===== src/rtl/status_pkg.sv =====
// Shared types and constants for the micro-BESM status/carry control unit.
// Flag vectors are always ordered {ovr,n,c,z}, bit 3 down to bit 0.
package status_pkg;

  typedef enum logic [3:0] {
    OP_NOP         = 4'd0,
    OP_LOAD_U      = 4'd1,
    OP_LOAD_M      = 4'd2,
    OP_LOAD_BOTH   = 4'd3,
    OP_LOAD_M_CINV = 4'd4,
    OP_LOAD_M_VRET = 4'd5,
    OP_SWAP        = 4'd6,
    OP_M_TO_U      = 4'd7,
    OP_BUS_TO_M    = 4'd8,
    OP_SET_M       = 4'd9,
    OP_CLR_M       = 4'd10,
    OP_INV_M       = 4'd11,
    OP_PUSH        = 4'd12,
    OP_POP         = 4'd13,
    OP_SET_UBIT    = 4'd14,
    OP_CLR_UBIT    = 4'd15
  } op_t;

  typedef logic [3:0] flags_t;

  localparam int F_Z   = 0;
  localparam int F_C   = 1;
  localparam int F_N   = 2;
  localparam int F_OVR = 3;

  localparam logic [1:0] SRC_USR   = 2'd0;
  localparam logic [1:0] SRC_MSR   = 2'd1;
  localparam logic [1:0] SRC_ALU   = 2'd2;
  localparam logic [1:0] SRC_CONST = 2'd3;

  // Only the enabled flag bits take the new value; the rest keep their state.
  function automatic flags_t merge_flags(flags_t cur, flags_t val, flags_t en);
    return (cur & ~en) | (val & en);
  endfunction

endpackage


===== src/rtl/status_ctl_if.sv =====
// Control/flag bundle between the microsequencer side and status_ctl.
// The master drives operations and flags; the slave returns status, ct and co.
interface status_ctl_if #(
  parameter int DEPTH = 4
);
  import status_pkg::*;

  localparam int DW = $clog2(DEPTH + 1);

  op_t          op;
  flags_t       fl_en;
  flags_t       alu_f;
  flags_t       bus_f;
  logic [1:0]   bit_sel;
  logic         sh_c_en;
  logic         sh_c;
  logic [5:0]   cond;
  logic [1:0]   cin_sel;
  logic         cin_inv;
  logic         cx;
  logic         clr_err;

  flags_t       usr;
  flags_t       msr;
  logic         ct;
  logic         co;
  logic [DW-1:0] depth;
  logic         full;
  logic         empty;
  logic         err;

  modport master (
    output op, fl_en, alu_f, bus_f, bit_sel, sh_c_en, sh_c,
           cond, cin_sel, cin_inv, cx, clr_err,
    input  usr, msr, ct, co, depth, full, empty, err
  );

  modport slave (
    input  op, fl_en, alu_f, bus_f, bit_sel, sh_c_en, sh_c,
           cond, cin_sel, cin_inv, cx, clr_err,
    output usr, msr, ct, co, depth, full, empty, err
  );

endinterface


===== src/rtl/status_stack.sv =====
// DEPTH-entry LIFO holding {MSR,uSR} snapshots for interrupt entry/return.
// The top entry is read combinationally so a pop can restore on the same edge.
module status_stack #(
  parameter int DEPTH = 4,
  parameter int WIDTH = 8,
  localparam int DW = $clog2(DEPTH + 1)
) (
  input  logic             clk,
  input  logic             reset,
  input  logic             push_i,
  input  logic             pop_i,
  input  logic [WIDTH-1:0] wdata_i,
  output logic [WIDTH-1:0] rdata_o,
  output logic [DW-1:0]    depth_o,
  output logic             full_o,
  output logic             empty_o,
  output logic             ovf_o,
  output logic             unf_o
);

  localparam int AW = (DEPTH > 1) ? $clog2(DEPTH) : 1;

  logic [WIDTH-1:0] mem [DEPTH];
  logic [DW-1:0]    depth_q;
  logic [DW-1:0]    depth_d;
  logic [AW-1:0]    wr_idx;
  logic [AW-1:0]    rd_idx;
  logic             do_push;
  logic             do_pop;

  assign full_o  = (depth_q == DW'(DEPTH));
  assign empty_o = (depth_q == '0);
  assign ovf_o   = push_i & full_o;
  assign unf_o   = pop_i & empty_o;

  assign do_push = push_i & ~full_o;
  assign do_pop  = pop_i & ~empty_o & ~push_i;

  assign wr_idx  = AW'(depth_q);
  assign rd_idx  = AW'(depth_q - DW'(1));
  assign rdata_o = mem[rd_idx];
  assign depth_o = depth_q;

  always_comb begin
    depth_d = depth_q;
    if (do_push) begin
      depth_d = depth_q + DW'(1);
    end else if (do_pop) begin
      depth_d = depth_q - DW'(1);
    end
  end

  // Reset only clears the occupancy; stale entries are unreachable afterwards.
  always_ff @(posedge clk or posedge reset) begin
    if (reset) begin
      depth_q <= '0;
    end else begin
      depth_q <= depth_d;
    end
  end

  always_ff @(posedge clk) begin
    if (do_push) begin
      mem[wr_idx] <= wdata_i;
    end
  end

endmodule


===== src/rtl/status_ctl.sv =====
// Status-and-carry control: uSR/MSR registers, branch condition test (ct),
// ALU carry-in (co) and the {MSR,uSR} save stack for interrupt entry/return.
module status_ctl
  import status_pkg::*;
#(
  parameter int DEPTH = 4
) (
  input  logic         clk,
  input  logic         reset,
  status_ctl_if.slave  sif
);

  localparam int DW = $clog2(DEPTH + 1);

  flags_t        usr_q;
  flags_t        usr_d;
  flags_t        msr_q;
  flags_t        msr_d;
  logic          err_q;
  logic          err_d;

  logic          stk_push;
  logic          stk_pop;
  logic [7:0]    stk_rdata;
  logic [DW-1:0] stk_depth;
  logic          stk_full;
  logic          stk_empty;
  logic          stk_ovf;
  logic          stk_unf;

  flags_t        cond_f;
  logic          ct_base;
  logic          cin_raw;

  assign stk_push = (sif.op == OP_PUSH);
  assign stk_pop  = (sif.op == OP_POP);

  status_stack #(
    .DEPTH (DEPTH),
    .WIDTH (8)
  ) u_stack (
    .clk     (clk),
    .reset   (reset),
    .push_i  (stk_push),
    .pop_i   (stk_pop),
    .wdata_i ({msr_q, usr_q}),
    .rdata_o (stk_rdata),
    .depth_o (stk_depth),
    .full_o  (stk_full),
    .empty_o (stk_empty),
    .ovf_o   (stk_ovf),
    .unf_o   (stk_unf)
  );

  always_comb begin
    usr_d = usr_q;
    msr_d = msr_q;
    case (sif.op)
      OP_LOAD_U:      usr_d = sif.alu_f;
      OP_LOAD_M:      msr_d = merge_flags(msr_q, sif.alu_f, sif.fl_en);
      OP_LOAD_BOTH: begin
        usr_d = sif.alu_f;
        msr_d = sif.alu_f;
      end
      OP_LOAD_M_CINV: msr_d = merge_flags(msr_q,
                                {sif.alu_f[F_OVR], sif.alu_f[F_N], ~sif.alu_f[F_C], sif.alu_f[F_Z]},
                                sif.fl_en);
      // Overflow accumulates across the return so a lost overflow is not cleared.
      OP_LOAD_M_VRET: msr_d = merge_flags(msr_q,
                                {sif.alu_f[F_OVR] | msr_q[F_OVR], sif.alu_f[F_N],
                                 sif.alu_f[F_C], sif.alu_f[F_Z]},
                                sif.fl_en);
      OP_SWAP: begin
        usr_d = msr_q;
        msr_d = usr_q;
      end
      OP_M_TO_U:      usr_d = msr_q;
      OP_BUS_TO_M:    msr_d = merge_flags(msr_q, sif.bus_f, sif.fl_en);
      OP_SET_M:       msr_d = 4'b1111;
      OP_CLR_M:       msr_d = 4'b0000;
      OP_INV_M:       msr_d = merge_flags(msr_q, ~msr_q, sif.fl_en);
      OP_POP: begin
        if (!stk_empty) begin
          msr_d = stk_rdata[7:4];
          usr_d = stk_rdata[3:0];
        end
      end
      OP_SET_UBIT:    usr_d[sif.bit_sel] = 1'b1;
      OP_CLR_UBIT:    usr_d[sif.bit_sel] = 1'b0;
      default: ;
    endcase
    if (sif.sh_c_en) begin
      msr_d[F_C] = sif.sh_c;
    end
  end

  // A fresh over/underflow wins over a simultaneous clear.
  assign err_d = (sif.clr_err ? 1'b0 : err_q) | stk_ovf | stk_unf;

  always_ff @(posedge clk or posedge reset) begin
    if (reset) begin
      usr_q <= '0;
      msr_q <= '0;
      err_q <= 1'b0;
    end else begin
      usr_q <= usr_d;
      msr_q <= msr_d;
      err_q <= err_d;
    end
  end

  always_comb begin
    case (sif.cond[5:4])
      SRC_USR: cond_f = usr_q;
      SRC_MSR: cond_f = msr_q;
      default: cond_f = sif.alu_f;
    endcase
  end

  always_comb begin
    case (sif.cond[3:1])
      3'd0:    ct_base = (cond_f[F_N] ^ cond_f[F_OVR]) | cond_f[F_Z];
      3'd1:    ct_base = cond_f[F_N] ^ cond_f[F_OVR];
      3'd2:    ct_base = cond_f[F_Z];
      3'd3:    ct_base = cond_f[F_OVR];
      3'd4:    ct_base = cond_f[F_C] | cond_f[F_Z];
      3'd5:    ct_base = cond_f[F_C];
      3'd6:    ct_base = ~cond_f[F_C] | cond_f[F_Z];
      default: ct_base = cond_f[F_N];
    endcase
  end

  assign sif.ct = (sif.cond[5:4] == SRC_CONST) ? ~sif.cond[0] : (ct_base ^ sif.cond[0]);

  // The carry source follows the condition source: uSR for source 0, MSR otherwise.
  always_comb begin
    case (sif.cin_sel)
      2'd0:    cin_raw = 1'b0;
      2'd1:    cin_raw = 1'b1;
      2'd2:    cin_raw = sif.cx;
      default: cin_raw = (sif.cond[5:4] == SRC_USR) ? usr_q[F_C] : msr_q[F_C];
    endcase
  end

  assign sif.co    = cin_raw ^ sif.cin_inv;
  assign sif.usr   = usr_q;
  assign sif.msr   = msr_q;
  assign sif.err   = err_q;
  assign sif.depth = stk_depth;
  assign sif.full  = stk_full;
  assign sif.empty = stk_empty;

endmodule


===== src/flat_wrapper.sv =====
// flat-port wrapper written by rule: the top's interface ports become plain ports
module status_ctl_flat import status_pkg::*;
#(
  parameter int DEPTH = 4
)
  (clk, reset, sif_op, sif_fl_en, sif_alu_f, sif_bus_f, sif_bit_sel, sif_sh_c_en, sif_sh_c, sif_cond, sif_cin_sel, sif_cin_inv, sif_cx, sif_clr_err, sif_usr, sif_msr, sif_ct, sif_co, sif_depth, sif_full, sif_empty, sif_err);
  status_ctl_if #(.DEPTH(DEPTH)) sif_i ();
  input  logic clk;
  input  logic reset;
  input wire logic [$bits(sif_i.op)-1:0] sif_op;
  input wire logic [$bits(sif_i.fl_en)-1:0] sif_fl_en;
  input wire logic [$bits(sif_i.alu_f)-1:0] sif_alu_f;
  input wire logic [$bits(sif_i.bus_f)-1:0] sif_bus_f;
  input wire logic [$bits(sif_i.bit_sel)-1:0] sif_bit_sel;
  input wire logic [$bits(sif_i.sh_c_en)-1:0] sif_sh_c_en;
  input wire logic [$bits(sif_i.sh_c)-1:0] sif_sh_c;
  input wire logic [$bits(sif_i.cond)-1:0] sif_cond;
  input wire logic [$bits(sif_i.cin_sel)-1:0] sif_cin_sel;
  input wire logic [$bits(sif_i.cin_inv)-1:0] sif_cin_inv;
  input wire logic [$bits(sif_i.cx)-1:0] sif_cx;
  input wire logic [$bits(sif_i.clr_err)-1:0] sif_clr_err;
  output wire logic [$bits(sif_i.usr)-1:0] sif_usr;
  output wire logic [$bits(sif_i.msr)-1:0] sif_msr;
  output wire logic [$bits(sif_i.ct)-1:0] sif_ct;
  output wire logic [$bits(sif_i.co)-1:0] sif_co;
  output wire logic [$bits(sif_i.depth)-1:0] sif_depth;
  output wire logic [$bits(sif_i.full)-1:0] sif_full;
  output wire logic [$bits(sif_i.empty)-1:0] sif_empty;
  output wire logic [$bits(sif_i.err)-1:0] sif_err;
  assign sif_i.op = sif_op;
  assign sif_i.fl_en = sif_fl_en;
  assign sif_i.alu_f = sif_alu_f;
  assign sif_i.bus_f = sif_bus_f;
  assign sif_i.bit_sel = sif_bit_sel;
  assign sif_i.sh_c_en = sif_sh_c_en;
  assign sif_i.sh_c = sif_sh_c;
  assign sif_i.cond = sif_cond;
  assign sif_i.cin_sel = sif_cin_sel;
  assign sif_i.cin_inv = sif_cin_inv;
  assign sif_i.cx = sif_cx;
  assign sif_i.clr_err = sif_clr_err;
  assign sif_usr = sif_i.usr;
  assign sif_msr = sif_i.msr;
  assign sif_ct = sif_i.ct;
  assign sif_co = sif_i.co;
  assign sif_depth = sif_i.depth;
  assign sif_full = sif_i.full;
  assign sif_empty = sif_i.empty;
  assign sif_err = sif_i.err;
  status_ctl #(.DEPTH(DEPTH)) u_core (.clk(clk), .reset(reset), .sif(sif_i));
endmodule

===== config.mk =====
export PLATFORM = ihp-sg13g2
export DESIGN_NAME = status_ctl_flat
export DESIGN_NICKNAME = d
export VERILOG_FILES = /design/src/rtl/status_pkg.sv /design/src/rtl/status_ctl_if.sv /design/src/rtl/status_stack.sv /design/src/rtl/status_ctl.sv /design/src/flat_wrapper.sv
export SDC_FILE = /design/constraint.sdc
export NUM_CORES = 1
export LEC_CHECK = 0
export BUFFER_PORTS_ARGS = -buffer_cell sg13g2_buf_2
export CAP_MARGIN = 20
export CORE_UTILIZATION = 40
export CTS_CLUSTER_DIAMETER = 40
export DETAILED_ROUTE_END_ITERATION = 10
export PLACE_DENSITY_LB_ADDON = 0.08
export SYNTH_ARGS = -nofsm -noshare
export SYNTH_HDL_FRONTEND = slang
export SYNTH_SLANG_ARGS = --single-unit

===== constraint.sdc =====
create_clock -name clk -period 1.3 [get_ports clk]
set_input_delay 0 -clock clk [delete_from_list [all_inputs] [get_ports clk]]
set_output_delay 0 -clock clk [all_outputs]
set_load 0.005 [all_outputs]

===== ihp-sg13g2_excerpts/config.mk =====
# From ihp-sg13g2/config.mk (excerpt)
# A value set with ?= is a default, which the design's own settings replace.
export DONT_USE_CELLS += \
sg13g2_lgcp_1 \
sg13g2_sighold \
sg13g2_slgcp_1 \
sg13g2_dfrbp_2
export MIN_ROUTING_LAYER    ?= Metal2
export MAX_ROUTING_LAYER    ?= Metal5

===== ihp-sg13g2_excerpts/tech.lef =====
# From ihp-sg13g2/lef/sg13g2_tech.lef (excerpt)
LAYER Metal1
  TYPE ROUTING ;
  DIRECTION HORIZONTAL ;
  PITCH 0.42 ;
  WIDTH 0.16 ;
END Metal1
LAYER Metal2
  TYPE ROUTING ;
  DIRECTION VERTICAL ;
  PITCH 0.48 ;
  WIDTH 0.20 ;
END Metal2
LAYER Metal3
  TYPE ROUTING ;
  DIRECTION HORIZONTAL ;
  PITCH 0.42 ;
  WIDTH 0.20 ;
END Metal3
LAYER Metal4
  TYPE ROUTING ;
  DIRECTION VERTICAL ;
  PITCH 0.48 ;
  WIDTH 0.20 ;
END Metal4
LAYER Metal5
  TYPE ROUTING ;
  DIRECTION HORIZONTAL ;
  PITCH 0.42 ;
  WIDTH 0.20 ;
END Metal5
# From ihp-sg13g2/lef/sg13g2_stdcell.lef (excerpt)
SITE CoreSite
  CLASS CORE ;
  SIZE 0.48 BY 3.78 ;
END CoreSite

===== ihp-sg13g2_excerpts/setRC.tcl =====
# From ihp-sg13g2/setRC.tcl (excerpt)
# kohm/um and pF/um, for estimates until the routed wires are extracted.
set_layer_rc -layer Metal2 -resistance 2.53519E-03 -capacitance 1.69121E-04
set_layer_rc -layer Metal3 -resistance 1.54329E-03 -capacitance 1.82832E-04
set_layer_rc -layer Metal4 -resistance 6.31424E-04 -capacitance 1.66454E-04
set_layer_rc -layer Metal5 -resistance 6.84051E-04 -capacitance 8.57431E-05
set_wire_rc -signal -resistance 2.07259E-03 -capacitance 1.73072E-04
set_wire_rc -clock -resistance 2.48603E-03 -capacitance 1.44812E-04

===== ihp-sg13g2_excerpts/cells.lib =====
/* Excerpt of the cell library that the flow read, with its values unchanged. Cells: for some kinds
   of gate, the type with the most instances after synthesis (run 1). Some cells of the worst setup
   path after synthesis (run 1) are included. Delay tables are given for some arcs of that path, cut
   to the rows and columns near its slews and loads. Where several tables fit an arc's edges, the
   slowest sets its delay; tables that set no delay on this path are left out. Further tables are
   examples, with their first few index points only. Other cells, attributes and tables are omitted.
   */
/* ihp-sg13g2/lib/sg13g2_stdcell_typ_1p20V_25C.lib */
library (sg13g2_stdcell_typ_1p20V_25C) {
  delay_model : table_lookup;
  capacitive_load_unit (1,pf);
  leakage_power_unit : "1pW";
  time_unit : "1ns";
  voltage_unit : "1V";
  input_threshold_pct_fall : 50;
  input_threshold_pct_rise : 50;
  nom_temperature : 25;
  nom_voltage : 1.2;
  output_threshold_pct_fall : 50;
  output_threshold_pct_rise : 50;
  slew_lower_threshold_pct_fall : 20;
  slew_lower_threshold_pct_rise : 20;
  slew_upper_threshold_pct_fall : 80;
  slew_upper_threshold_pct_rise : 80;
  operating_conditions (sg13g2_stdcell_typ_1p20V_25C) {
    process : 1;
    temperature : 25;
    voltage : 1.2;
  }
  power_lut_template (POWER_7x7ds1) {
    variable_1 : input_transition_time;
    variable_2 : total_output_net_capacitance;
  }
  lu_table_template (TIMING_DELAY_7x7ds1) {
    variable_1 : input_net_transition;
    variable_2 : total_output_net_capacitance;
  }
  power_lut_template (passive_POWER_7x1ds1) {
    variable_1 : input_transition_time;
  }
  cell (sg13g2_a21oi_1) {
    area : 9.072;
    cell_leakage_power : 114.477;
    pin (Y) {
      direction : "output";
      function : "!((A1*A2)+B1)";
    }
    pin (A1) {
      direction : "input";
      capacitance : 0.00301392;
      rise_capacitance : 0.00298592;
      fall_capacitance : 0.00304192;
    }
    pin (A2) {
      direction : "input";
      capacitance : 0.00304949;
      rise_capacitance : 0.00309582;
      fall_capacitance : 0.00300316;
    }
    pin (B1) {
      direction : "input";
      capacitance : 0.00287829;
      rise_capacitance : 0.0029488;
      fall_capacitance : 0.00280779;
    }
  }
  cell (sg13g2_a221oi_1) {
    area : 14.5152;
    pin (Y) {
      direction : "output";
      function : "!((A1*A2)+(B1*B2)+C1)";
      timing () {
        related_pin : "A2";
        timing_sense : negative_unate;
        timing_type : combinational;
        when : "(A1 * B1 * !B2 * !C1)";
        cell_rise (TIMING_DELAY_7x7ds1) {
          index_1 ("0.0186, 0.0966");
          index_2 ("0.001, 0.0234");
          values ( \
            "0.118621, 0.318279", \
            "0.148888, 0.349803" \
          );
        }
      }
    }
    pin (A1) {
      direction : "input";
      capacitance : 0.00296655;
      rise_capacitance : 0.00294125;
      fall_capacitance : 0.00299185;
    }
    pin (A2) {
      direction : "input";
      capacitance : 0.00300247;
      rise_capacitance : 0.00305076;
      fall_capacitance : 0.00295419;
    }
    pin (B1) {
      direction : "input";
      capacitance : 0.00292453;
      rise_capacitance : 0.00291621;
      fall_capacitance : 0.00293285;
    }
    pin (B2) {
      direction : "input";
      capacitance : 0.00302059;
      rise_capacitance : 0.00308525;
      fall_capacitance : 0.00295594;
    }
    pin (C1) {
      direction : "input";
      capacitance : 0.0028559;
      rise_capacitance : 0.00293337;
      fall_capacitance : 0.00277843;
    }
  }
  cell (sg13g2_buf_2) {
    area : 9.072;
    pin (X) {
      direction : "output";
      function : "A";
      timing () {
        related_pin : "A";
        timing_sense : positive_unate;
        timing_type : combinational;
        cell_rise (TIMING_DELAY_7x7ds1) {
          index_1 ("0.0186, 0.0966, 0.174");
          index_2 ("0.0468, 0.078, 0.1296");
          values ( \
            "0.126202, 0.169967, 0.241918", \
            "0.164723, 0.20844, 0.280341", \
            "0.190429, 0.234213, 0.306203" \
          );
        }
      }
    }
    pin (A) {
      direction : "input";
      capacitance : 0.00261926;
      rise_capacitance : 0.002663;
      fall_capacitance : 0.00257552;
    }
  }
  cell (sg13g2_buf_4) {
    area : 14.5152;
    pin (X) {
      direction : "output";
      function : "A";
      timing () {
        related_pin : "A";
        timing_sense : positive_unate;
        timing_type : combinational;
        cell_rise (TIMING_DELAY_7x7ds1) {
          index_1 ("0.0186, 0.0966, 0.174");
          index_2 ("0.001, 0.0936");
          values ( \
            "0.0708627, 0.146472", \
            "0.112562, 0.189354", \
            "0.142069, 0.221334" \
          );
        }
      }
    }
    pin (A) {
      direction : "input";
      capacitance : 0.00370215;
      rise_capacitance : 0.0038592;
      fall_capacitance : 0.00354511;
    }
  }
  cell (sg13g2_dfrbpq_1) {
    area : 48.9888;
    cell_leakage_power : 510.516;
    pin (Q) {
      direction : "output";
      function : "IQ";
      timing () {
        related_pin : "CLK";
        timing_sense : non_unate;
        timing_type : rising_edge;
        cell_rise (TIMING_DELAY_7x7ds1) {
          index_1 ("0.0186, 0.0966");
          index_2 ("0.001, 0.0234");
          values ( \
            "0.156312, 0.221556", \
            "0.193883, 0.259702" \
          );
        }
      }
    }
    pin (CLK) {
      direction : "input";
      capacitance : 0.00276968;
      rise_capacitance : 0.00296935;
      fall_capacitance : 0.00253673;
      internal_power () {
        rise_power (passive_POWER_7x1ds1) {
          index_1 ("0.0186, 0.0966");
          values ( \
            "0.0110468, 0.0106605" \
          );
        }
      }
    }
    pin (D) {
      direction : "input";
      capacitance : 0.00141962;
      rise_capacitance : 0.00140953;
      fall_capacitance : 0.00142972;
    }
    pin (RESET_B) {
      direction : "input";
      capacitance : 0.00508666;
      rise_capacitance : 0.00509659;
      fall_capacitance : 0.00507838;
    }
    ff (IQ,IQN) {
      clear : "RESET_B'";
      clocked_on : "CLK";
      next_state : "D";
    }
  }
  cell (sg13g2_mux2_1) {
    area : 18.144;
    cell_leakage_power : 246.339;
    pin (X) {
      direction : "output";
      function : "(!S*A0)+(S*A1)";
      internal_power () {
        related_pin : "S";
        rise_power (POWER_7x7ds1) {
          index_1 ("0.0186, 0.0966, 0.174");
          index_2 ("0.001, 0.0234, 0.039");
          values ( \
            "0.00907677, 0.00945737, 0.00948487", \
            "0.00898543, 0.00934673, 0.00940513", \
            "0.00895423, 0.00924473, 0.00930633" \
          );
        }
      }
    }
    pin (A0) {
      direction : "input";
      capacitance : 0.00278055;
      rise_capacitance : 0.00282301;
      fall_capacitance : 0.00273808;
    }
    pin (A1) {
      direction : "input";
      capacitance : 0.00288461;
      rise_capacitance : 0.0029269;
      fall_capacitance : 0.00284232;
    }
    pin (S) {
      direction : "input";
      capacitance : 0.00505031;
      rise_capacitance : 0.00509659;
      fall_capacitance : 0.00500403;
    }
  }
  cell (sg13g2_mux4_1) {
    area : 38.1024;
    pin (X) {
      direction : "output";
      function : "(A0*(!S0*!S1))+(A1*(S0*!S1))+(A2*(!S0*S1))+(A3*(S0*S1))";
      timing () {
        related_pin : "S0";
        timing_sense : negative_unate;
        timing_type : combinational;
        when : "(A2 * !A3 * S1)";
        cell_fall (TIMING_DELAY_7x7ds1) {
          index_1 ("0.0966, 0.174");
          index_2 ("0.001, 0.0234, 0.039");
          values ( \
            "0.234428, 0.315231, 0.355565", \
            "0.259685, 0.3404, 0.380296" \
          );
        }
      }
    }
    pin (A0) {
      direction : "input";
      capacitance : 0.0027824;
      rise_capacitance : 0.00282588;
      fall_capacitance : 0.00273892;
    }
    pin (A1) {
      direction : "input";
      capacitance : 0.00275974;
      rise_capacitance : 0.00280055;
      fall_capacitance : 0.00271894;
    }
    pin (A2) {
      direction : "input";
      capacitance : 0.00278105;
      rise_capacitance : 0.0028228;
      fall_capacitance : 0.0027393;
    }
    pin (A3) {
      direction : "input";
      capacitance : 0.00284281;
      rise_capacitance : 0.00288339;
      fall_capacitance : 0.00280222;
    }
    pin (S0) {
      direction : "input";
      capacitance : 0.00824878;
      rise_capacitance : 0.00983066;
      fall_capacitance : 0.0066669;
    }
    pin (S1) {
      direction : "input";
      capacitance : 0.00501805;
      rise_capacitance : 0.0050733;
      fall_capacitance : 0.0049628;
    }
  }
  cell (sg13g2_nand2_1) {
    area : 7.2576;
    cell_leakage_power : 81.2456;
    pin (Y) {
      direction : "output";
      function : "!(A*B)";
    }
    pin (A) {
      direction : "input";
      capacitance : 0.00288593;
      rise_capacitance : 0.00292764;
      fall_capacitance : 0.00284422;
    }
    pin (B) {
      direction : "input";
      capacitance : 0.00297812;
      rise_capacitance : 0.00309603;
      fall_capacitance : 0.0028602;
    }
  }
  cell (sg13g2_o21ai_1) {
    area : 9.072;
    cell_leakage_power : 126.64;
    pin (Y) {
      direction : "output";
      function : "!((A1+A2)*B1)";
      timing () {
        related_pin : "A2";
        timing_sense : negative_unate;
        timing_type : combinational;
        cell_fall (TIMING_DELAY_7x7ds1) {
          index_1 ("0.0186, 0.0966, 0.174, 0.3294");
          index_2 ("0.001, 0.0234, 0.039");
          values ( \
            "0.0393224, 0.133673, 0.19786", \
            "0.0625656, 0.168741, 0.233757", \
            "0.0752713, 0.197652, 0.26575", \
            "0.0903018, 0.244209, 0.320506" \
          );
        }
      }
    }
    pin (A1) {
      direction : "input";
      capacitance : 0.00337155;
      rise_capacitance : 0.00346418;
      fall_capacitance : 0.00327892;
    }
    pin (A2) {
      direction : "input";
      capacitance : 0.0033406;
      rise_capacitance : 0.00352754;
      fall_capacitance : 0.00315366;
    }
    pin (B1) {
      direction : "input";
      capacitance : 0.00320963;
      rise_capacitance : 0.00329962;
      fall_capacitance : 0.00311964;
    }
  }
}

Word-level counts from Yosys, hierarchy flattened
Memories as Yosys holds them, arrays and structs flattened.
Cells that the tools add are included.
{"block": "op_classes", "order_cmp": 2, "n_addsub": 2, "eq_ne": 28, "n_bitwise": 36, "reduce_logical": 14, "n_mux": 17}
{"op": "$pmux 4 s10", "n": 1}
{"op": "$eq 4x4->1 const B", "n": 8}
{"op": "$and 4x4->4", "n": 7}
{"op": "$or 4x4->4", "n": 6}
{"op": "$pmux 4 s5", "n": 1}
{"op": "$eq 4x3->1 const B", "n": 4}
{"op": "$eq 3x3->1 const B", "n": 4}
{"op": "$not 4->4", "n": 3}
{"op": "$reduce_bool 11->1", "n": 1}
{"op": "$reduce_bool 10->1", "n": 1}
{"op": "$eq 4x2->1 const B", "n": 2}
{"op": "$mux 4", "n": 2}
{"op": "$pmux 4 s2", "n": 1}
{"op": "$mux 1", "n": 7}
{"op": "$pmux 1 s7", "n": 1}
{"op": "$eq 3x2->1 const B", "n": 2}
{"op": "$logic_not 3->1", "n": 2}
{"op": "$mux 3", "n": 2}
{"op": "$not 1->1", "n": 6}
{"op": "$or 1x1->1", "n": 6}
{"op": "$reduce_and 2->1", "n": 3}
{"op": "$and 1x1->1", "n": 5}
{"op": "$reduce_bool 5->1", "n": 1}
{"op": "$eq 2x1->1 const B", "n": 2}
{"op": "16 further kinds", "n": 21}
{"block": "totals", "word_cells": 105, "output_inout_bits": 16, "mem_count": 1, "ramBits": 32, "regBits": 12}
{"name": "u_core.u_stack.mem", "depth": 4, "word_bits": 8, "rd": 1, "rd_ports_with_merged_regs": 0, "write_ports": 1, "line": "status_stack.sv:23", "source": "logic [WIDTH-1:0] mem [DEPTH];"}

Logic depth before layout (Yosys ltp)
Gate-level depths: netlist (run 1).
{"block": "logic_depth", "depth_word": 7, "depth_mapped": 8, "depth_no_buf": 6}

Cells and area by module
Synthesis (run 1) repeated with hierarchy kept, for this count alone.
{"block": "hier_totals", "hier_cells": 304, "area_unflattened_um2": 5246.6}
{"module": "status_stack", "cells_per_inst": 110, "instances": 1, "area_per_inst_um2": 2999.2}
{"module": "status_ctl", "cells_per_inst": 194, "instances": 1, "area_per_inst_um2": 2247.4}

Worst setup path before layout (run 1)
Ideal clock, no wire load.
{"block": "synth_path", "path_kind": "register to register", "startpoint": "reg u_core.u_stack.depth_q[1], in the netlist u_core.u_stack.depth_o[1]", "endpoint": "reg u_core.usr_q[2], in the netlist u_core.sif.usr[2]", "setup_ns": 0.126, "path_stages_with_launch": 6, "slack_ns": 0.259, "arrival_time_ns": 0.915, "path_buffers": 2, "cell_sequence": "dfrbpq_1 buf_4 buf_2 mux4_1 a221oi_1 o21ai_1"}
{"block": "synth_via", "elab_chain_cells": 4, "word_cells_on_any_way": 7}
{"item": "start: declaration", "line": "status_stack.sv:24", "source": "logic [DW-1:0] depth_q;"}
{"item": "start signal: assignment", "line": "status_stack.sv:58", "source": "depth_q <= depth_d;"}
{"item": "$sub 3x1->3"}
{"item": "$mem_v2 4x8"}
{"item": "$mux 4", "line": "status_ctl.sv:83", "source": "if (!stk_empty) begin"}
{"item": "$pmux 4 s5", "line": "status_ctl.sv:58", "source": "case (sif.op)"}
{"item": "end signal: assignment", "line": "status_ctl.sv:106", "source": "usr_q <= usr_d;"}
{"item": "end: declaration", "line": "status_ctl.sv:15", "source": "flags_t usr_q;"}
Several ways; a longest one is shown, not always the timed one. The select of a mux whose other input is x is not followed.
A chain may end at the register's enable or synchronous reset.

Worst setup path after layout (run 1)
{"block": "layout_path", "startpoint": "reg u_core.msr_q[2], in the netlist u_core.sif.msr[2]", "endpoint": "out sif_ct"}
{"block": "layout_via", "elab_chain_cells": 6}
{"item": "start: declaration", "line": "status_ctl.sv:17", "source": "flags_t msr_q;"}
{"item": "start signal: assignment", "line": "status_ctl.sv:107", "source": "msr_q <= msr_d;"}
{"item": "$pmux 4 s2 (*)", "line": "status_ctl.sv:113", "source": "case (sif.cond[5:4])"}
{"item": "$xor 1x1->1", "line": "status_ctl.sv:122, status_ctl.sv:123"}
{"item": "$or 1x1->1", "line": "status_ctl.sv:122", "source": "3'd0: ct_base = (cond_f[F_N] ^ cond_f[F_OVR]) | cond_f[F_Z];"}
{"item": "$pmux 1 s7 (*)", "line": "status_ctl.sv:121", "source": "case (sif.cond[3:1])"}
{"item": "$xor 1x1->1 (*)", "line": "status_ctl.sv:133", "source": "assign sif.ct = (sif.cond[5:4] == SRC_CONST) ? ~sif.cond[0] : (ct_base ^ sif.cond[0]);"}
{"item": "$mux 1 (*)", "line": "status_ctl.sv:133"}
{"item": "end: declaration", "line": "flat_wrapper.sv:24", "source": "output wire logic [$bits(sif_i.ct)-1:0] sif_ct;"}
Every way passes the cells marked *; elsewhere a longest branch is shown, timed or not.

Use of the excerpt's cells after synthesis (run 1)
{"cell_type": "dfrbpq_1", "n": 44, "total_area_um2": 2155.5}
{"cell_type": "o21ai_1", "n": 39, "total_area_um2": 353.8}
{"cell_type": "mux2_1", "n": 36, "total_area_um2": 653.2}
{"cell_type": "nand2_1", "n": 20, "total_area_um2": 145.2}
{"cell_type": "a21oi_1", "n": 18, "total_area_um2": 163.3}
{"cell_type": "mux4_1", "n": 9, "total_area_um2": 342.9}
{"cell_type": "buf_2", "n": 9, "total_area_um2": 81.6}
{"cell_type": "a221oi_1", "n": 8, "total_area_um2": 116.1}
{"cell_type": "buf_4", "n": 5, "total_area_um2": 72.6}
{"cell_type": "types not in the excerpt (24)", "n": 126, "total_area_um2": 1222.5}
{"cell_type": "total", "n": 314, "total_area_um2": 5306.7}

Cell delays on the worst setup path before layout (run 1)
Ideal clock, no wire load.
{"block": "synth_launch", "path_kind": "register to register", "launch_clock_arrival_ns": 0.0000}
{"cell_type": "dfrbpq_1", "pins": "CLK to Q", "edges": "rise to rise", "in_slew_ns": 0.0000, "output_load_pF": 0.0089, "arc_delay_ns": 0.1702, "out_arrival_ns": 0.1702}
{"cell_type": "buf_4", "pins": "A to X", "edges": "rise to rise", "in_slew_ns": 0.0473, "output_load_pF": 0.0428, "arc_delay_ns": 0.1205, "out_arrival_ns": 0.2907}
{"cell_type": "buf_2", "pins": "A to X", "edges": "rise to rise", "in_slew_ns": 0.0595, "output_load_pF": 0.0552, "arc_delay_ns": 0.1582, "out_arrival_ns": 0.4489}
{"cell_type": "mux4_1", "pins": "S0 to X", "edges": "rise to fall", "in_slew_ns": 0.1212, "output_load_pF": 0.0030, "arc_delay_ns": 0.2495, "out_arrival_ns": 0.6984}
{"cell_type": "a221oi_1", "pins": "A2 to Y", "edges": "fall to rise", "in_slew_ns": 0.0390, "output_load_pF": 0.0035, "arc_delay_ns": 0.1491, "out_arrival_ns": 0.8475}
{"cell_type": "o21ai_1", "pins": "A2 to Y", "edges": "rise to fall", "in_slew_ns": 0.1148, "output_load_pF": 0.0014, "arc_delay_ns": 0.0677, "out_arrival_ns": 0.9152}
{"block": "synth_path_end", "arrival_time_ns": 0.9152, "required_ns": 1.1743, "slack_ns": 0.2591}

==> results of run 1 <==
[routing by layer]
| metal | global-route usage | share of wire | vias up |
|---|---|---|---|
| Metal5 | 0 | 0 | - |
| Metal4 | 0 | 0.024 | 0 |
| Metal3 | 0.1154 | 0.46 | 45 |
| Metal2 | 0.1776 | 0.52 | 1191 |
| Metal1 | - | - | 1366 |
[metrics by stage]
stage / instances / utilization / power, uW / cell area [sq um]
2_1_floorplan: 345 / - / 3558 / 5532
3_3_place_gp: 409 / 0.4614 / 3934 / 6002
3_5_place_dp: 409 / 0.4614 / 3952 / 6002
4_1_cts: 428 / 0.4806 / 4552 / 6252
5_1_grt: 428 / 0.4817 / 4763 / 6267
6_report: 428 / 0.4817 / 4508 / 6267
[Yosys cell counts, types with 8 or more instances]
library cell / number / area, sq um
a21oi_1: 18 / 163.3
nand2_1: 20 / 145.2
buf_2: 9 / 81.65
inv_1: 15 / 81.65
nor2b_1: 17 / 154.2
nor2_1: 17 / 123.4
a22oi_1: 11 / 119.3
mux2_1: 36 / 653.2
nand2b_1: 12 / 108.9
a221oi_1: 8 / 116.1
o21ai_1: 39 / 353.8
dfrbpq_1: 44 / 2156
mux4_1: 9 / 342.9
[registers in the layout, indices dropped and copies added, names as in the netlist]
register                flops
u_core.u_stack.mem         32
u_core.sif.err              1
u_core.u_stack.depth_o      3
u_core.sif.usr              4
u_core.sif.msr              4
[worst paths after layout]
path / start / end / slack, ns / depth (start not counted)
worst max register to register: u_core.u_stack.depth_o[1] / u_core.sif.usr[2] / 0.16 / 4
worst min register to register: u_core.u_stack.mem[0][4] / u_core.u_stack.mem[0][4] / 0.32 / 2
worst min-delay path: reset / u_core.sif.usr[0] / 0.05 / 2
max in group asynchronous: reset / u_core.u_stack.depth_o[1] / 0.88 / 3
min in group clk: sif_fl_en[1] / u_core.sif.msr[1] / 0.07 / 4
worst max-delay path: u_core.sif.msr[2] / sif_ct / 0.08 / 7
[area by class of cell]
class	instances	area share
repair buffers	90	0.1300
inverters	15	0.01303
multi-input cells	234	0.4505
clock inverters	4	0.003474
clock buffers	9	0.02085
tie cells	32	0.03706
flip-flops and latches	44	0.3451
[kinds of logic after synthesis]
logic type             Yosys count  share of synthesized area
AO/OA/AOI/OAI                   82                     0.1565
XOR/XNOR                         5                    0.01368
buffers and inverters           35                    0.06189
flip-flops                      44                     0.4062
multiplexers                    45                     0.1877
other                            1                   0.001368
AND/OR/NAND/NOR                102                     0.1727
[report_power, final]
group	switching [uW]	internal (uW)
sequential	209	2470
combinational	531	714
clock	316	264
[timing repair]
action	CTS	global route
gates resized for setup	0	5
hold buffers	6	0
hold endpoints to repair	4	0
endpoints found under the setup margin	0	1
==> results.cfg, run 1 <==
[status]
status = complete, no violations

[die]
n_tap_cell = 0
ios = 49
dieArea_sq_um = 22560
start_util = 0.4079
die_h_um = 150.2
coreArea_sq_um = 13010
core.rowCount = 30
die_x_um = 150.2

[critical_path]
crit_buf_inv = 1
cp.arrival_ns = 1.22
critPathTopFamily = multiplexers
crit_path_max_incr_delay_ns = 0.20
endpoint_kind = output pin
cp_slowest_cell = dfrbpq_2
critical_path.max_fanout = 3
worstSetupStartpointType = register
worstPathCellList = mux2_1, mux4_1, a22oi_1, nor2b_1, nor4_2, xnor2_1, buf_2
path_class = reg -> out
required_ns = 1.30

[timing]
tightestPinTransition_ns = 0.3151
rsz0062_at_grt = true
finClkSkew_ns = 0.009507
setup_slack_ns = 0.08438
fin_crit_ns = 1.216
setup_tns_ns = 0
fanout_violations = 0
hold_violations = 0
finalCritPeriodShare = 0.9351
timing.fmax_ghz = 0.8226
slew_violations = 0
slew-limit-headroom = 0.8743
hold_slack_ns = 0.05176
setup_violations = 0

[detailed_routing]
finalWirelength_mm = 11.56
drtIter0Drc = 159
first_pass_iters = 4
via_per_inst = 6.079
wl_metal3_mm = 5.312
vias = 2602
wl_per_cell_um = 27.00
drc = 0
route.metal4.wl_um = 279
final_antenna_net_count = 0
wl_metal2_mm = 5.963

[yosys]
synth-seq-cells = 44
ys_seq_area_frac = 0.4062
yosys_warnings = 1
syn_area_sq_um = 5307
ys_types = 33
avgSynthCellArea_sq_um = 16.90
synthFlopType = dfrbpq_1
synthCells = 314

[grt]
grt_pass1_wl_mm = 17.76
grt-ovfl-total = 0
gr-usage-all-layers = 0.07155
antenna_found_initial = 0
grt_pass1_vias = 2704
grt_max_degree = 9

[final_layout]
final_cell_mix = buf_2 (51), dfrbpq_1 (40), o21ai_1 (39)
nets = 459
multi_input_area_sq_um = 2823
layout_commonest_cell = buf_2
fillerInstances = 792
diodes = 0
syn_to_final_growth_pct = 18.09
layout-drive-gt1-share = 0.1776
seq_area_sq_um = 2163

[clock_tree]
clock_sinks = 44
cts_max_level = 3
cts_setup_buffers = 0
clk_latency_ns = 0.24
root_buffer = buf_4
clk_pin_slew_worst_paths_ns = 0.05
cts_tree = built
cts_buffers = 9
clk_path_buf_depth = 2

[placement]
dp_worst_setup_slack_ns = 0.1752
place_hpwl_mm = 9.254
port_buffers = 48
gp_congestion = 0.4779

[power_and_ir_drop]
p_leak_uw = 0.4469
ir_drop_mv = 5.975
powerDensity_nw_per_um2 = 719.3

[job]
max-cap-violations = 0

[worst_hold_path]
hold_class = in -> async
Power figures use the tool's default switching activity.
==> inputs of run 2 (changes only) <==
--- a/config.mk
+++ b/config.mk
@@ -8,9 +8,9 @@
 export BUFFER_PORTS_ARGS = -buffer_cell sg13g2_buf_2
 export CAP_MARGIN = 20
 export CORE_UTILIZATION = 40
+export CTS_BUF_LIST = sg13g2_buf_8
 export CTS_CLUSTER_DIAMETER = 40
 export DETAILED_ROUTE_END_ITERATION = 10
-export PLACE_DENSITY_LB_ADDON = 0.08
 export SYNTH_ARGS = -nofsm -noshare
 export SYNTH_HDL_FRONTEND = slang
 export SYNTH_SLANG_ARGS = --single-unit
==> results.cfg, run 2 (synthesis results as in run 1) <==
[power_and_ir_drop]
combinationalPowerShare = 0.252
power.share.clock = 0.182
powerDensity_nw_per_um2 = 763.4
ir_drop_mv = 11.82
p_sw_uw = 1079
p_int_uw = 3697
switching_share = 0.2259
p_leak_uw = 0.4473
pwr-share-seq = 0.566

[critical_path]
crit_path_start = u_core.sif.msr[1]
cp.arrival_ns = 1.20
r2r_setup_slack_ns = 0.15
r2r_cells = 4
reg2reg_to = u_core.sif.usr[2]
required_ns = 1.30
path_class = reg -> out
worstSetupStartpointType = register
endpoint = sif_ct
critical_path.max_fanout = 7
endpoint_kind = output pin
reg2reg_from = u_core.u_stack.depth_o[1]

[timing]
hold_violations = 0
setup_violations = 0
timing.fmax_ghz = 0.8340
slew-limit-headroom = 0.8932
slew_violations = 0
fin_crit_ns = 1.199
tightestPinTransition_ns = 0.2679
rsz0062_at_grt = false
fanout_violations = 0
finClkSkew_ns = 0.004683
finalCritPeriodShare = 0.9224
setup_tns_ns = 0

[final_layout]
layout-drive-gt1-share = 0.1671
layout_commonest_cell = buf_2
utilization = 0.4809
largest_reg_flops = 32
nets = 456
syn_to_final_growth_pct = 17.88
final_cell_mix = buf_2 (51), dfrbpq_1 (43), o21ai_1 (39)
regMostFlops = u_core.u_stack.mem
diodes = 0

[clock_tree]
cts_buffers = 9
clk_latency_ns = 0.18
cts_tree = built
clock_sinks = 44
clk_pin_slew_worst_paths_ns = 0.03
cts_max_level = 3
clk_path_buf_depth = 2
root_buffer = buf_8

[detailed_routing]
first_pass_iters = 4
vias = 2612
via_per_inst = 6.146
wl_per_cell_um = 25.88
drc = 0
finalWirelength_mm = 11.00
drtIter0Drc = 146
wl_metal3_mm = 5.252
route.metal4.wl_um = 380
wl_metal2_mm = 5.367
final_antenna_net_count = 0

[placement]
gp_congestion = 0.4722
place_hpwl_mm = 9.014
port_buffers = 48

[grt]
gr-usage-all-layers = 0.06788
grt_max_degree = 9
groute.layer.metal3.usage = 0.1140
grt-ovfl-total = 0
grt_pass1_wl_mm = 17.25
grt_pass1_vias = 2762
grt_util_metal2 = 0.1627
antenna_found_initial = 0
use_metal4 = 0
top_usage_layer = Metal2

[die]
core.rowCount = 30
coreArea_sq_um = 13010
dieArea_sq_um = 22560
die_h_um = 150.2
ios = 49
start_util = 0.4079
n_tap_cell = 0
die_x_um = 150.2

[worst_hold_path]
hold_class = in -> reg

[job]
max-cap-violations = 0

[status]
status = complete, no violations
==> run 2: cell count changes in the layout (fill, tap and decap cells not counted), sizes merged <==
cell	previous run	this run
dlygate4sd3	6	1
buf	93	95
==> run 2: worst min-delay path by stage <==
stage                           start  cells after the start           endpoint
after floorplan           sif_cin_inv                      1             sif_co
after global placement    sif_cin_inv                      3             sif_co
after detailed placement  sif_cond[0]                      3             sif_ct
after CTS                 sif_sh_c_en                      3  u_core.sif.msr[1]
after global routing      sif_sh_c_en                      3  u_core.sif.msr[1]
final                     sif_sh_c_en                      3  u_core.sif.msr[1]
==> run 2: what timing repair did <==
item / in CTS / in global routing
gates resized for setup: 0 / 2
setup endpoints to repair: 0 / 1
setup buffers: 0 / 1
hold buffers: 1 / 0
hold endpoints to repair: 1 / 0
==> run 2: final cells by class <==
class / count / area (sq um)
inverter: 15 / 83.46
clock buffer: 9 / 212.3
multi-input combinational: 234 / 2816
clock inverter: 4 / 21.77
timing repair buffer: 87 / 733.0
tie: 32 / 232.2
fill: 793 / 6753
sequential: 44 / 2157
==> run 2: stage by stage <==
stage          worst slack (ns)  hold slack [ns]  cell area [sq um]  std cells  power, uW
4_1_cts                 0.05160         0.007821               6245        424       4805
3_3_place_gp             0.1900           0.1920               5995        410       3900
5_1_grt                0.001065          0.02954               6256        425       5019
2_1_floorplan            0.2591          0.05826               5532        345       3558
6_report                 0.1009          0.02618               6256        425       4776
3_5_place_dp             0.1596           0.1906               5995        410       3930
==> run 2: power by group through the flow <==
stage	combinational (uW)	sequential, uW	clock [uW]
CTS	1220	2710	882
floorplan	936	2620	0
finish	1210	2700	868
detailed placement	1210	2720	0
global route	1340	2750	936
global placement	1180	2720	0
==> run 2: routing by layer <==
layer   vias up  part of all wire
Metal2     1192              0.49
Metal1     1363                 -
Metal3       57              0.48
Metal4        0             0.035
Metal5        -                 0
==> run 2: critical path: stages, from the launching register on <==
cell,delay (ns)
dfrbpq_1,0.25
mux2_1,0.16
mux2_1,0.12
a22oi_1,0.09
nor2_1,0.05
nor4_2,0.15
xnor2_1,0.11
buf_2,0.09
==> inputs of run 3 (changes only) <==
--- a/config.mk
+++ b/config.mk
@@ -8,7 +8,6 @@
 export BUFFER_PORTS_ARGS = -buffer_cell sg13g2_buf_2
 export CAP_MARGIN = 20
 export CORE_UTILIZATION = 40
-export CTS_BUF_LIST = sg13g2_buf_8
 export CTS_CLUSTER_DIAMETER = 40
 export DETAILED_ROUTE_END_ITERATION = 10
 export SYNTH_ARGS = -nofsm -noshare
==> results.cfg, run 3 (synthesis results as in run 1) <==
[placement]
dp_worst_setup_slack_ns = 0.1596
port_buffers = 48
place_hpwl_mm = 9.014
gp_congestion = 0.4722
place_area_sq_um = 5995

[die]
n_tap_cell = 0
die_x_um = 150.2
ios = 49
coreArea_sq_um = 13010
core.rowCount = 30
start_util = 0.4079
dieArea_sq_um = 22560
die_h_um = 150.2

[critical_path]
worstSetupStartpointType = register
crit_buf_inv = 1
cp.arrival_ns = 1.24
r2r_cells = 4
reg2reg_to = u_core.sif.usr[2]
reg2reg_from = u_core.u_stack.depth_o[1]
crit_path_max_incr_delay_ns = 0.21
cp_slowest_cell = dfrbpq_2
path_class = reg -> out
cp.depth = 7
critical_path.max_fanout = 4
required_ns = 1.30
r2r_setup_slack_ns = 0.16
endpoint = sif_ct
crit_path_start = u_core.sif.msr[2]
critPathTopFamily = multiplexers
worstPathCellList = mux2_1, mux4_1, a22oi_1, nor2b_1, nor4_2, xnor2_1, buf_2
endpoint_kind = output pin

[power_and_ir_drop]
p_sw_uw = 1032
combinationalPowerShare = 0.272
power.share.clock = 0.126
powerDensity_nw_per_um2 = 717.5
p_int_uw = 3445
switching_share = 0.2305
pwr-share-seq = 0.602
p_leak_uw = 0.4460
ir_drop_mv = 9.410

[detailed_routing]
wl_metal2_mm = 5.290
drtIter0Drc = 161
first_pass_iters = 4
vias = 2627
via_per_inst = 6.124
final_antenna_net_count = 0
route.metal4.wl_um = 469
wl_per_cell_um = 25.70
drc = 0
wl_metal3_mm = 5.264
finalWirelength_mm = 11.02

[timing]
fin_crit_ns = 1.238
finalCritPeriodShare = 0.9526
finClkSkew_ns = 0.006749
setup_violations = 0
setup_slack_ns = 0.06164
fanout_violations = 0
slew-limit-headroom = 0.8942
slew_violations = 0
timing.fmax_ghz = 0.8075
rsz0062_at_grt = true
hold_violations = 0
tightestPinTransition_ns = 0.2654

[grt]
antenna_found_initial = 0
gr-usage-all-layers = 0.06774
grt_pass1_wl_mm = 17.28
grt_max_degree = 9
grt-ovfl-total = 0
grt_pass1_vias = 2765

[final_layout]
seq_area_sq_um = 2161
fin_area_sq_um = 6242
largest_reg_flops = 32
multi_input_area_sq_um = 2823
syn_to_final_growth_pct = 17.61
nets = 460
diodes = 0
layout-drive-gt1-share = 0.1725
layout_commonest_cell = buf_2
utilization = 0.4798
fillerInstances = 799
regMostFlops = u_core.u_stack.mem
final_cell_mix = buf_2 (51), dfrbpq_1 (41), o21ai_1 (39)

[clock_tree]
clk_pin_slew_worst_paths_ns = 0.05
cts_buffers = 9
clk_latency_ns = 0.23
clk_path_buf_depth = 2
root_buffer = buf_4
cts_max_level = 3
cts_tree = built
clock_sinks = 44

[job]
max-cap-violations = 0

[status]
status = complete, no violations

[worst_hold_path]
hold_class = in -> reg
-- run 3: repair_timing --
item | 4_1_cts | 5_1_grt
hold endpoints to repair | 2 | 0
endpoints found under the setup margin | 1 | 1
hold buffers | 4 | 0
gates cloned | 0 | 0
resized for setup | 1 | 4
setup buffers | 0 | 2
-- run 3: through the flow --
step	hold slack (ns)	instances	total power, uW	setup TNS [ns]
CTS	0.01673	427	4501	0
global placement	0.1920	410	3900	0
floorplan	0.05826	345	3558	0
finish	0.02821	429	4478	0
detailed placement	0.1906	410	3930	0
global route	0.02024	429	4718	-0.04340
-- run 3: how the worst min path moves through the flow --
| stage | startpoint | end | slack [ns] | cells after the start |
|---|---|---|---|---|
| finish | sif_fl_en[0] | u_core.sif.msr[0] | 0.03 | 3 |
| global route | sif_fl_en[2] | u_core.sif.msr[2] | 0.02 | 3 |
| CTS | sif_fl_en[2] | u_core.sif.msr[2] | 0.02 | 3 |
| detailed placement | sif_cond[0] | sif_ct | 0.19 | 3 |
| global placement | sif_cin_inv | sif_co | 0.19 | 3 |
| floorplan | sif_cin_inv | sif_co | 0.06 | 1 |
-- run 3: tightest hold or removal path: cells and delay by family --
kind	cells	cell delay [ns]
buffers and inverters	1	0.07
AOI/OAI and AO/OA	2	0.16
-- run 3: area by class of cell --
type	count	area share
multi-input combinational	234	0.4523
inverter	15	0.01337
sequential	44	0.3462
tie	32	0.03721
clock inverter	4	0.003488
clock buffer	9	0.02093
timing repair buffer	91	0.1265
-- run 3: per-layer routing --
| metal | up-vias | global-route usage | part of all wire |
|---|---|---|---|
| Metal5 | - | 0 | 0 |
| Metal4 | 0 | 0.003069 | 0.043 |
| Metal3 | 66 | 0.1135 | 0.48 |
| Metal2 | 1192 | 0.1596 | 0.48 |
| Metal1 | 1369 | - | - |
-- run 3: power groups by stage --
| stage | clock network [uW] | logic, uW | registers (uW) |
|---|---|---|---|
| after global placement | 0 | 1180 | 2720 |
| after CTS | 580 | 1220 | 2700 |
| after detailed placement | 0 | 1210 | 2720 |
| final | 564 | 1220 | 2700 |
| after floorplan | 0 | 936 | 2620 |
| after global routing | 632 | 1350 | 2740 |
